--- src/rtl/aes_mode_pkg.sv ---
// Shared constants for the AES block-mode engine: block width, mode encodings,
// FSM state encodings and the mode legality helper.
package aes_mode_pkg;

    localparam int unsigned BLK_W = 128;

    localparam logic [1:0] MODE_ECB = 2'b00;
    localparam logic [1:0] MODE_CBC = 2'b01;
    localparam logic [1:0] MODE_CTR = 2'b10;
    localparam logic [1:0] MODE_ILL = 2'b11;

    localparam logic [1:0] ST_IDLE    = 2'd0;
    localparam logic [1:0] ST_WAIT_IN = 2'd1;
    localparam logic [1:0] ST_CORE    = 2'd2;
    localparam logic [1:0] ST_OUT     = 2'd3;

    // CTR only counts as legal when the build includes counter support.
    function automatic logic mode_legal(input logic [1:0] m, input logic ctr_en);
        return (m == MODE_ECB) || (m == MODE_CBC) || (ctr_en && (m == MODE_CTR));
    endfunction

endpackage

--- src/rtl/aes_ctr_inc.sv ---
// Masked counter-block incrementer: the low CTR_W bits count modulo 2^CTR_W,
// the upper bits of the block pass through untouched.
module aes_ctr_inc
    import aes_mode_pkg::*;
#(
    parameter int unsigned CTR_W = 32
) (
    input  logic [BLK_W-1:0] ctr_in,
    output logic [BLK_W-1:0] ctr_out
);

    localparam logic [BLK_W-1:0] LOW_MASK =
        (CTR_W >= BLK_W) ? '1 : ((BLK_W'(1) << CTR_W) - BLK_W'(1));

    logic [BLK_W-1:0] ctr_plus;

    // Carry out of the counted field is discarded by the mask.
    always_comb begin
        ctr_plus = ctr_in + BLK_W'(1);
        ctr_out  = (ctr_in & ~LOW_MASK) | (ctr_plus & LOW_MASK);
    end

endmodule

--- src/rtl/aes_mode_engine.sv ---
// ECB/CBC/CTR chaining wrapper around an external AES cipher core.
// Define AES_MODE_CTR_EN to build CTR mode support.
module aes_mode_engine
    import aes_mode_pkg::*;
#(
    parameter int unsigned CTR_W = 32,
    parameter int unsigned CNT_W = 16
) (
    input  logic             clk,
    input  logic             reset,
    input  logic             start,
    input  logic [1:0]       mode,
    input  logic             encrypt_n_decrypt,
    input  logic [BLK_W-1:0] key,
    input  logic [BLK_W-1:0] iv,
    input  logic             in_valid,
    output logic             in_ready,
    input  logic [BLK_W-1:0] in_data,
    input  logic             in_last,
    output logic             out_valid,
    input  logic             out_ready,
    output logic [BLK_W-1:0] out_data,
    output logic             out_last,
    output logic             core_start,
    output logic             core_dec,
    output logic [BLK_W-1:0] core_key,
    output logic [BLK_W-1:0] core_din,
    input  logic [BLK_W-1:0] core_dout,
    input  logic             core_done,
    output logic             busy,
    output logic             err,
    output logic [CNT_W-1:0] blk_cnt
);

`ifdef AES_MODE_CTR_EN
    localparam logic CTR_EN = 1'b1;
`else
    localparam logic CTR_EN = 1'b0;
`endif

    logic [1:0]       state;
    logic [1:0]       mode_q;
    logic             enc_q;
    logic [BLK_W-1:0] key_q;
    logic [BLK_W-1:0] chain_q;
    logic [BLK_W-1:0] data_q;
    logic             last_q;

    logic [BLK_W-1:0] core_din_next;
    logic             core_dec_next;
    logic [BLK_W-1:0] result;
    logic [BLK_W-1:0] chain_next;

`ifdef AES_MODE_CTR_EN
    logic [BLK_W-1:0] ctr_next;

    aes_ctr_inc #(
        .CTR_W (CTR_W)
    ) u_ctr_inc (
        .ctr_in  (chain_q),
        .ctr_out (ctr_next)
    );
`endif

    assign in_ready = (state == ST_WAIT_IN);
    assign busy     = (state != ST_IDLE);
    assign core_key = key_q;

    always_comb begin
        core_din_next = in_data;
        core_dec_next = ~enc_q;
        if (mode_q == MODE_CBC && enc_q) begin
            core_din_next = in_data ^ chain_q;
        end
`ifdef AES_MODE_CTR_EN
        if (mode_q == MODE_CTR) begin
            core_din_next = chain_q;
            core_dec_next = 1'b0;
        end
`endif
    end

    // chain_q is the CBC chaining value or the CTR counter block.
    always_comb begin
        result     = core_dout;
        chain_next = chain_q;
        if (mode_q == MODE_CBC) begin
            if (enc_q) begin
                chain_next = core_dout;
            end else begin
                result     = core_dout ^ chain_q;
                chain_next = data_q;
            end
        end
`ifdef AES_MODE_CTR_EN
        if (mode_q == MODE_CTR) begin
            result     = core_dout ^ data_q;
            chain_next = ctr_next;
        end
`endif
    end

    always_ff @(posedge clk or negedge reset) begin
        if (!reset) begin
            state      <= ST_IDLE;
            mode_q     <= MODE_ECB;
            enc_q      <= 1'b0;
            key_q      <= '0;
            chain_q    <= '0;
            data_q     <= '0;
            last_q     <= 1'b0;
            core_start <= 1'b0;
            core_din   <= '0;
            core_dec   <= 1'b0;
            out_valid  <= 1'b0;
            out_data   <= '0;
            out_last   <= 1'b0;
            err        <= 1'b0;
            blk_cnt    <= '0;
        end else begin
            core_start <= 1'b0;
            err        <= 1'b0;
            case (state)
                ST_IDLE: begin
                    if (start) begin
                        if (mode_legal(mode, CTR_EN)) begin
                            mode_q  <= mode;
                            enc_q   <= encrypt_n_decrypt;
                            key_q   <= key;
                            chain_q <= iv;
                            blk_cnt <= '0;
                            state   <= ST_WAIT_IN;
                        end else begin
                            err <= 1'b1;
                        end
                    end
                end
                ST_WAIT_IN: begin
                    if (in_valid) begin
                        data_q     <= in_data;
                        last_q     <= in_last;
                        core_din   <= core_din_next;
                        core_dec   <= core_dec_next;
                        core_start <= 1'b1;
                        state      <= ST_CORE;
                    end
                end
                ST_CORE: begin
                    if (core_done) begin
                        out_data  <= result;
                        out_last  <= last_q;
                        out_valid <= 1'b1;
                        blk_cnt   <= blk_cnt + CNT_W'(1);
                        chain_q   <= chain_next;
                        state     <= ST_OUT;
                    end
                end
                ST_OUT: begin
                    if (out_ready) begin
                        out_valid <= 1'b0;
                        state     <= out_last ? ST_IDLE : ST_WAIT_IN;
                    end
                end
                default: state <= ST_IDLE;
            endcase
        end
    end

endmodule

--- config.mk ---
export PLATFORM = ihp-sg13g2
export DESIGN_NAME = aes_mode_engine
export DESIGN_NICKNAME = d
export VERILOG_FILES = /design/src/rtl/aes_mode_pkg.sv /design/src/rtl/aes_ctr_inc.sv /design/src/rtl/aes_mode_engine.sv
export SDC_FILE = /design/constraint.sdc
export NUM_CORES = 1
export LEC_CHECK = 0
export ABC_AREA = 0
export BUFFER_PORTS_ARGS = -buffer_cell sg13g2_buf_2
export CELL_PAD_IN_SITES_DETAIL_PLACEMENT = 2
export CELL_PAD_IN_SITES_GLOBAL_PLACEMENT = 2
export CORE_AREA = 18 18 373 446
export CTS_CLUSTER_SIZE = 5
export DETAILED_ROUTE_END_ITERATION = 10
export DIE_AREA = 0 0 391 464
export GPL_TIMING_DRIVEN = 0
export PLACE_DENSITY = 0.87
export SETUP_SLACK_MARGIN = 0.02
export SYNTH_ARGS = -nofsm -noshare
export SYNTH_HDL_FRONTEND = slang
export SYNTH_SLANG_ARGS = --single-unit
--- constraint.sdc ---
create_clock -name clk -period 3.4 [get_ports clk]
set_input_delay 0.68 -clock clk [delete_from_list [all_inputs] [get_ports clk]]
set_output_delay 0.68 -clock clk [all_outputs]
set_load 0.02 [all_outputs]
==> Word level (Yosys, flattened, before mapping) <==
Index checks and enable logic that the tools add are counted.
{ "op_classes": {"add_sub_neg": 1, "eq_ne": 11, "muxes": 28, "n_bitwise": 3, "n_reduce_logical": 14} }
{ "ops": {"columns": ["operator", "n"], "rows": [
  ["128-bit two-way mux", 8],
  ["128-bit case mux with 2 select lines", 1],
  ["128-bit bitwise XOR", 2],
  ["16-bit two-way mux", 3],
  ["16-bit case mux with 2 select lines", 1],
  ["16-bit by 1-bit adder with 16-bit output (second input constant)", 1],
  ["2-bit != test (second input constant)", 6],
  ["2-bit two-way mux", 5],
  ["5-bit AND reduction", 2],
  ["1-bit two-way mux", 8],
  ["2-bit case mux with 4 select lines", 1],
  ["2-bit by 1-bit equality test with 1-bit output (second input constant)", 3],
  ["3-bit AND reduction", 2],
  ["2-bit nonzero test", 3],
  ["2-bit equality test (second input constant)", 2],
  ["2-bit zero test", 2],
  ["2-bit AND reduction", 2],
  ["4-bit AND reduction", 1],
  ["1-bit case mux with 2 select lines", 1],
  ["1-bit logical AND", 1],
  ["1-bit logical OR", 1],
  ["1-bit inverter", 1]
]} }
{ "word_totals": {"register_bits": 667, "in_bits": 522, "output_inout_bits": 407, "elab_cells": 72} }

==> Depth between registers and ports, before layout <==
Gate-level depths: netlist of run 1.
{ "logic_depth": {"ltp_word": 5, "ltp_mapped": 9, "mapped_depth_nobuf": 4} }

==> Worst setup path before layout of run 1 <==
No wires, ideal clock.
{ "synth_timing": {"path_kind": "input -> register", "from": "input port core_done", "to": "register blk_cnt[14]", "arrival_ps": 1400, "required_time_ps": 3282, "setup_slack_ps": 1881, "stages": 6, "n_path_buf": 2, "path_cell_list": "nand3b_1 buf_4 nor4_2 buf_4 nand4_1 mux2_1"} }
{ "synth_via": {"elab_chain_cells": 2} }
{ "synth_rtl": {"columns": ["element", "line", "source"], "rows": [
  ["from (decl)", "aes_mode_engine.sv:29", "input logic core_done,"],
  ["2-bit != test (no source line)", null, null],
  ["4-bit AND reduction (no source line)", null, null],
  ["to (signal assigned)", "aes_mode_engine.sv:153", "blk_cnt <= blk_cnt + CNT_W'(1);"],
  ["to (decl)", "aes_mode_engine.sv:32", "output logic [CNT_W-1:0] blk_cnt"]
]} }
Every way passes these cells.
A chain may end at the register's enable or synchronous reset.

==> Final worst setup path of run 1 <==
{ "layout_timing": {"from": "register state[1]", "to": "register core_din[115]"} }
{ "layout_via": {"elab_chain_cells": 2} }
{ "layout_rtl": {"columns": ["element", "line", "source"], "rows": [
  ["from (decl)", "aes_mode_engine.sv:41", "logic [1:0] state;"],
  ["from (signal assigned)", "aes_mode_engine.sv:161", "state <= out_last ? ST_IDLE : ST_WAIT_IN;"],
  ["2-bit by 1-bit equality test with 1-bit output", "aes_mode_engine.sv:123", "case (state)"],
  ["2-bit AND reduction (no source line)", null, null],
  ["to (signal assigned)", "aes_mode_engine.sv:142", "core_din <= core_din_next;"],
  ["to (decl)", "aes_mode_engine.sv:27", "output logic [BLK_W-1:0] core_din,"]
]} }
Every way passes these cells.

==> results.md, run 1 <==
- Status: complete, but fails checks
- Failing checks: max-fanout violations
- DR iter-0 viols: 2299
- Antenna violations before repair: 9
- Syn-to-layout area delta: 33.2%
- Final core utilization: 51.7%
- Die Area: 181000 um2
- Antenna cells: 0
- Cell mode on critical path: buf_1
- Vias/cell: 6.73
- Via count: 30100
- PostCTS Resize Cnt: 0
- Main synth FF type: dfrbpq_1
- Max_slew headroom: 75.6%
- Top post-synthesis cells by count: 667 x dfrbpq_1, 395 x mux2_1, 268 x nor2_1
- CP Data Required Time: 3.68 ns
- Skew-Pair Late Insertion Delay: 0.41 ns
- Post-Layout Cell Count: 4470
- Pleak: 5110 nW
- Final worst path period share: 70.9%
- Max incr delay on CP: 0.42 ns
- Aggregate global-route resource usage: 15.9%
- Yosys top cell area share: 56.0%
- # Post-CTS Setup Buffers: 0
- HPWL after DPL: 177000 um
- Nets: 4987
- Startpoint types: flip-flop
- Register bit total from synthesis: 667
- Synth Warn #: 1
- Syn avg cell area: 19.3 um2
- Fill cells: 8929
- Pwr Density: 537 nW/um2
- Post-synth top area cell: dfrbpq_1
- CP Capture Type: flip-flop
- Register area share after synthesis: 56.0%
- Fmax: 0.415 GHz
- Hold_ws: 0.279 ns
- Pin count of the biggest net entering global routing: 17
- Worst setup slack after layout: 0.990 ns
- Worst IR Drop VDD: 10.5 mV
- Tap Count: 0
- Cts hold-fix bufs: 0
- Clock period minus worst slack: 2.41 ns
- Syn Nets: 3550
- Worst-path clk slew: 0.02 ns
- Crit-path max FO: 8
- Drt drc: 0
- Synth top area cells: dfrbpq_1 56%, mux2_1 12%, xnor2_1 6.5%, o21ai_1 4.1%, a21oi_1 4.0%
- Grt total ovfl: 0
- GP Congestion: 0.614
- DP Worst Slack: 0.659 ns
- Vias in the first global route: 31100
- Final hold violation count: 0
- Mapped Cells: 3028
- Die Ht: 464 um
- Starting Density: 38.8%
- PortBufs: 928
- RSZ-0062 raised after global routing: no
- Core area: 150000 um2
- Clock sink count: 667
- Rows: 112
- Worst min path class: reg2reg
- Clock tree buffer depth: 4
- WL final: 229000 um
- Distinct cells, synth: 29
- Clock tree root driver cell: buf_16
- Final Setup Violations: 0
- Most common cell in the synthesized netlist: dfrbpq_1
- DRT Pass-1 Iters: 5
- H-Tree Depth: 5
- MaxCap Viol Count: 0
- Ports: 929
- Die width: 391 um
- WP data arrival: 2.69 ns
- Kind of critical path: reg2reg
- Slowest CP cell: buf_1
- Layout cell share with drive strength beyond 1: 28.4%
- Post-Syn Area: 58300 um2
- CP cell instances: buf_8 -> buf_1 -> nor2b_1 -> nand2_1 -> buf_4 -> buf_1 -> buf_2 -> buf_1 -> buf_2 -> buf_1 -> nand2_1 -> o21ai_1
- Max-fanout violation count: 1
- Avg WL per Cell: 51.2 um
- Total power draw: 41.7 mW
- Post-Place Cells: 4280
- First-pass GRT wire length: 312000 um
- Final ANT Viol Nets: 0
- Worst-Margin Slew: 0.613 ns
- Number of buffers created by CTS: 183
- CTS tree: built
- Setup Skew: 0.0149 ns
- Max Slew Vio Count: 0
## cell families after synthesis
group                     share of synthesized area [%]
AOI/OAI and AO/OA                                  8.15
xor gates and xnor gates                           6.50
buffers and inverters                              5.71
DFF                                                56.0
muxes                                              12.3
and+or+nand+nor                                    11.3
## layout make-up
cell class	instances	area [um2]	share of cell area [%]
inverters	137	746	0.960
flip-flops and latches	667	32700	42.1
multi-input cells	2008	22300	28.7
repair buffers	1252	10800	13.9
plain buffers	216	2590	3.33
clock buffers	190	8600	11.1
## cell usage in the layout, fill, tap and decap left out, types with 13 or more instances in the layout
cell type	instances
o21ai_1	262
nor2b_1	130
buf_8	13
nor2_1	268
nor3_1	130
nand3_1	13
a21oi_1	258
nand2_1	264
inv_1	137
mux2_1	395
dfrbpq_1	667
buf_4	26
buf_16	201
buf_2	1026
buf_1	392
xnor2_1	260
## through the flow
stage                      TNS, ns  instance area [um2]
after floorplan                  0                58300
after global placement    -3868.36                66700
after detailed placement         0                69100
after CTS                        0                77700
after global routing             0                77700
final                            0                77700
## critical path: cells and delay by family, from the launching register on
family,cells,cell delay (ns)
buffers and inverters,8,1.72
AND/OR/NAND/NOR,3,0.29
flip-flops,1,0.18
AO/OA/AOI/OAI,1,0.07
## state kept, by name, summed over array words and instances (netlist names)
name,cells
blk_cnt,16
chain_q,128
core_dec,1
core_din,128
core_key,128
core_start,1
data_q,128
enc_q,1
err,1
last_q,1
mode_q,2
out_data,128
out_last,1
out_valid,1
state,2
## power by group
part / internal [mW] / total, mW / switching [mW]
logic: 5.26 / 13.1 / 7.81
clock network: 8.09 / 11.4 / 3.32
registers: 15.8 / 17.2 / 1.40
## path summary, 6_finish.rpt
path                                           startpoint                         to  slack [ns]  cells past startpoint
max in group asynchronous                           reset   core_key[11]$_DFFE_PN0P_        1.15                      7
min in group asynchronous                           reset   core_key[30]$_DFFE_PN0P_        1.24                      4
worst min-delay path            out_data[113]$_DFFE_PN0P_  out_data[113]$_DFFE_PN0P_        0.28                      2
worst max register to register       state[1]$_DFFE_PN0P_  core_din[115]$_DFFE_PN0P_        0.99                     12
worst min register to register  out_data[113]$_DFFE_PN0P_  out_data[113]$_DFFE_PN0P_        0.28                      2
worst max-delay path                 state[1]$_DFFE_PN0P_  core_din[115]$_DFFE_PN0P_        0.99                     12
## routing by layer
metal / up-vias / track usage, % / wire (um)
Metal2: 15500 / 41.0 / 122000
Metal3: 1012 / 23.0 / 93400
Metal4: 16 / 1.65 / 13300
Metal5: - / 0 / 82
Metal1: 13500 / - / -
Note: power is estimated with default switching activity, not from simulation.
==> run 2: changes to the inputs <==
- CORE_AREA: 18 18 373 446 -> 18 18 387 463
- DIE_AREA: 0 0 391 464 -> 0 0 405 481
- PLACE_DENSITY: 0.87 -> 0.81
- clock period: 3.4 -> 2.5 ns (I/O delays scaled with it)
==> run 2 against run 1 <==
Compared with the run above:
- the flow still finishes with violations (max-fanout violations)
- combinational power is 34% higher
- setup slack got worse by 0.75 ns
- worst hold slack worse by 0.014 ns
- sequential cell count unchanged
- sequential share of layout area barely moved
- largest power group unchanged
- clock power rose by 36%
- power up 35%
- utilization is 4.1 points lower
- global-route usage shrank 1.6 points
- first-iteration DRC count down 16%
- critical endpoint is now core_din[102]$_DFFE_PN0P_
==> results.md, run 2 (synthesis results as in run 1) <==
- Clock sink count: 667 (unchanged)
- Most frequent cells in the layout: 1028 x buf_2, 667 x dfrbpq_1, 395 x mux2_1, 387 x buf_1, 268 x nor2_1
- Ports: 929 (unchanged)
- WL final: 222000 um (-2.8%)
- Die Ht: 481 um (+3.7%)
- Fmax: 0.442 GHz (+6.5%)
- Vias/cell: 6.54 (-2.9%)
- Vias in the first global route: 30800 (-1.2%)
- Kind of critical path: reg2reg
- Final worst path period share: 90.5% (+20 points)
- CP Data Required Time: 2.77 ns (-0.91 ns)
- H-Tree Depth: 5 (unchanged)
- Clock period minus worst slack: 2.26 ns (-0.146 ns)
- MaxCap Viol Count: 0 (unchanged)
- # Post-CTS Setup Buffers: 0 (unchanged)
- Avg WL per Cell: 49.8 um (-2.8%)
- DR iter-0 viols: 1936 (-16%)
- Starting Density: 35.8% (-3.1 points)
- Max Slew Vio Count: 0 (unchanged)
- Core area: 163000 um2 (+8.6%)
- Nets: 4984 (-0.060%)
- Aggregate global-route resource usage: 14.3% (-1.6 points)
- Final hold violation count: 0 (unchanged)
- Final ANT Viol Nets: 0 (unchanged)
- Die Area: 195000 um2 (+7.4%)
- Worst IR Drop VDD: 12.9 mV (+23%)
- Pleak: 5880 nW (+15%)
- Syn-to-layout area delta: 33.2% (about the same)
- Fill cells: 10000 (+12%)
- DRT Pass-1 Iters: 5 (unchanged)
- Layout cell share with drive strength beyond 1: 28.4% (+0.064 points)
- Pin count of the biggest net entering global routing: 17 (unchanged)
- Via count: 29200 (-2.9%)
- Antenna violations before repair: 9 (unchanged)
- Final setup TNS: 0 ns (unchanged)
- GP Congestion: 0.633 (+3.1%)
- Worst-Margin Slew: 0.562 ns (-0.0503 ns)
- CTS tree: built
- Die width: 405 um (+3.6%)
- Setup Skew: 0.0150 ns (+0.0000624 ns)
- Grt total ovfl: 0 (unchanged)
- HPWL after DPL: 178000 um (+0.81%)
- Number of buffers created by CTS: 183 (unchanged)
- Commonest non-fill, non-tap cell in the layout: buf_2
- Rows: 117 (+4.5%)
- Crit-path max FO: 8 (unchanged)
- Clock tree root driver cell: buf_16
- Failing checks: max-fanout violations
- Max_slew headroom: 77.6% (+2.0 points)
- Startpoint types: flip-flop
- Final instance area: 77700 um2 (about the same)
- Clock tree buffer depth: 4 (unchanged)
- Tap Count: 0 (unchanged)
- Drt drc: 0 (unchanged)
- Area after DPL: 69100 um2 (about the same)
- Status: complete, but fails checks
- Final core utilization: 47.6% (-4.1 points)
- Worst min path class: in2reg
- Final Setup Violations: 0 (unchanged)
- Max-fanout violation count: 1 (unchanged)
- WP data arrival: 2.53 ns (-0.16 ns)
- Pwr Density: 724 nW/um2 (+35%)
- Reg2Reg Setup Slack: 0.24 ns (-0.75 ns)
- R2R depth: 12 (unchanged)
- RSZ-0062 raised after global routing: no
- Hold_ws: 0.266 ns (-0.0139 ns)
- First-pass GRT wire length: 302000 um (-3.1%)
- Cts hold-fix bufs: 0 (unchanged)
- PortBufs: 928 (unchanged)
- CP Capture Type: flip-flop
- Skew-Pair Late Insertion Delay: 0.41 ns (about the same)
- Hold Crit Depth: 2 (unchanged)
- Worst-path clk slew: 0.02 ns (about the same)
==> run 2: cell count changes in the layout (fill, tap and decap cells not counted) <==
cell / previous run / this run
buf_2: 1026 / 1028
antennanp: 0 / 1
buf_1: 392 / 387
==> run 2: area by class of cell <==
class	instances	area, um2	area share, %
diodes	1	5.44	0.00701
flip-flops and latches	667	32700	42.1
plain buffers	216	2590	3.33
multi-input cells	2008	22300	28.7
inverters	137	746	0.960
clock buffers	190	8600	11.1
repair buffers	1249	10800	13.8
==> run 2: repair_timing <==
action,in CTS,in global routing
endpoints found under the hold margin,0,0
gates resized for setup,1,1
endpoints found under the setup margin,16,8
==> run 2: per-stage QoR <==
stage	cells	setup WS, ns	power (mW)
after floorplan	3028	1.16	32.7
after global placement	3956	-7.11	39.7
after detailed placement	4277	-0.0352	40.6
after CTS	4467	0.0826	56.3
after global routing	4468	0.0621	58.4
final	4468	0.237	56.3
==> run 2: worst max-delay path: stages (launching register included) <==
cell and delay [ns]:
dfrbpq_1 0.18, buf_8 0.07, buf_1 0.16, nor2b_1 0.09, nand2_1 0.05, buf_4 0.10
buf_1 0.28, buf_2 0.22, buf_2 0.31, buf_2 0.21, buf_1 0.26, nand2_1 0.11
o21ai_1 0.05
==> run 2: worst paths after layout <==
kind / from / endpoint
max in group asynchronous: reset / core_key[40]$_DFFE_PN0P_
setup / recovery: state[1]$_DFFE_PN0P_ / core_din[102]$_DFFE_PN0P_
hold reg to reg: out_data[11]$_DFFE_PN0P_ / out_data[11]$_DFFE_PN0P_
setup reg to reg: state[1]$_DFFE_PN0P_ / core_din[102]$_DFFE_PN0P_
hold / removal: mode[1] / err$_DFF_PN0_
min in group asynchronous: reset / data_q[74]$_DFFE_PN0P_
==> run 2: routing by layer <==
layer	part of all wire, %	global-route usage (%)	wire [um]	up-vias
Metal1	-	-	-	13500
Metal2	54	36.9	120000	14900
Metal3	42	21.4	93100	734
Metal4	4.0	0.824	8980	17
Metal5	0.067	0	148	-
==> run 2: where the power goes <==
group | switching [mW] | internal, mW
clock network | 4.45 | 11.0
registers | 1.78 | 21.5
logic | 10.4 | 7.15
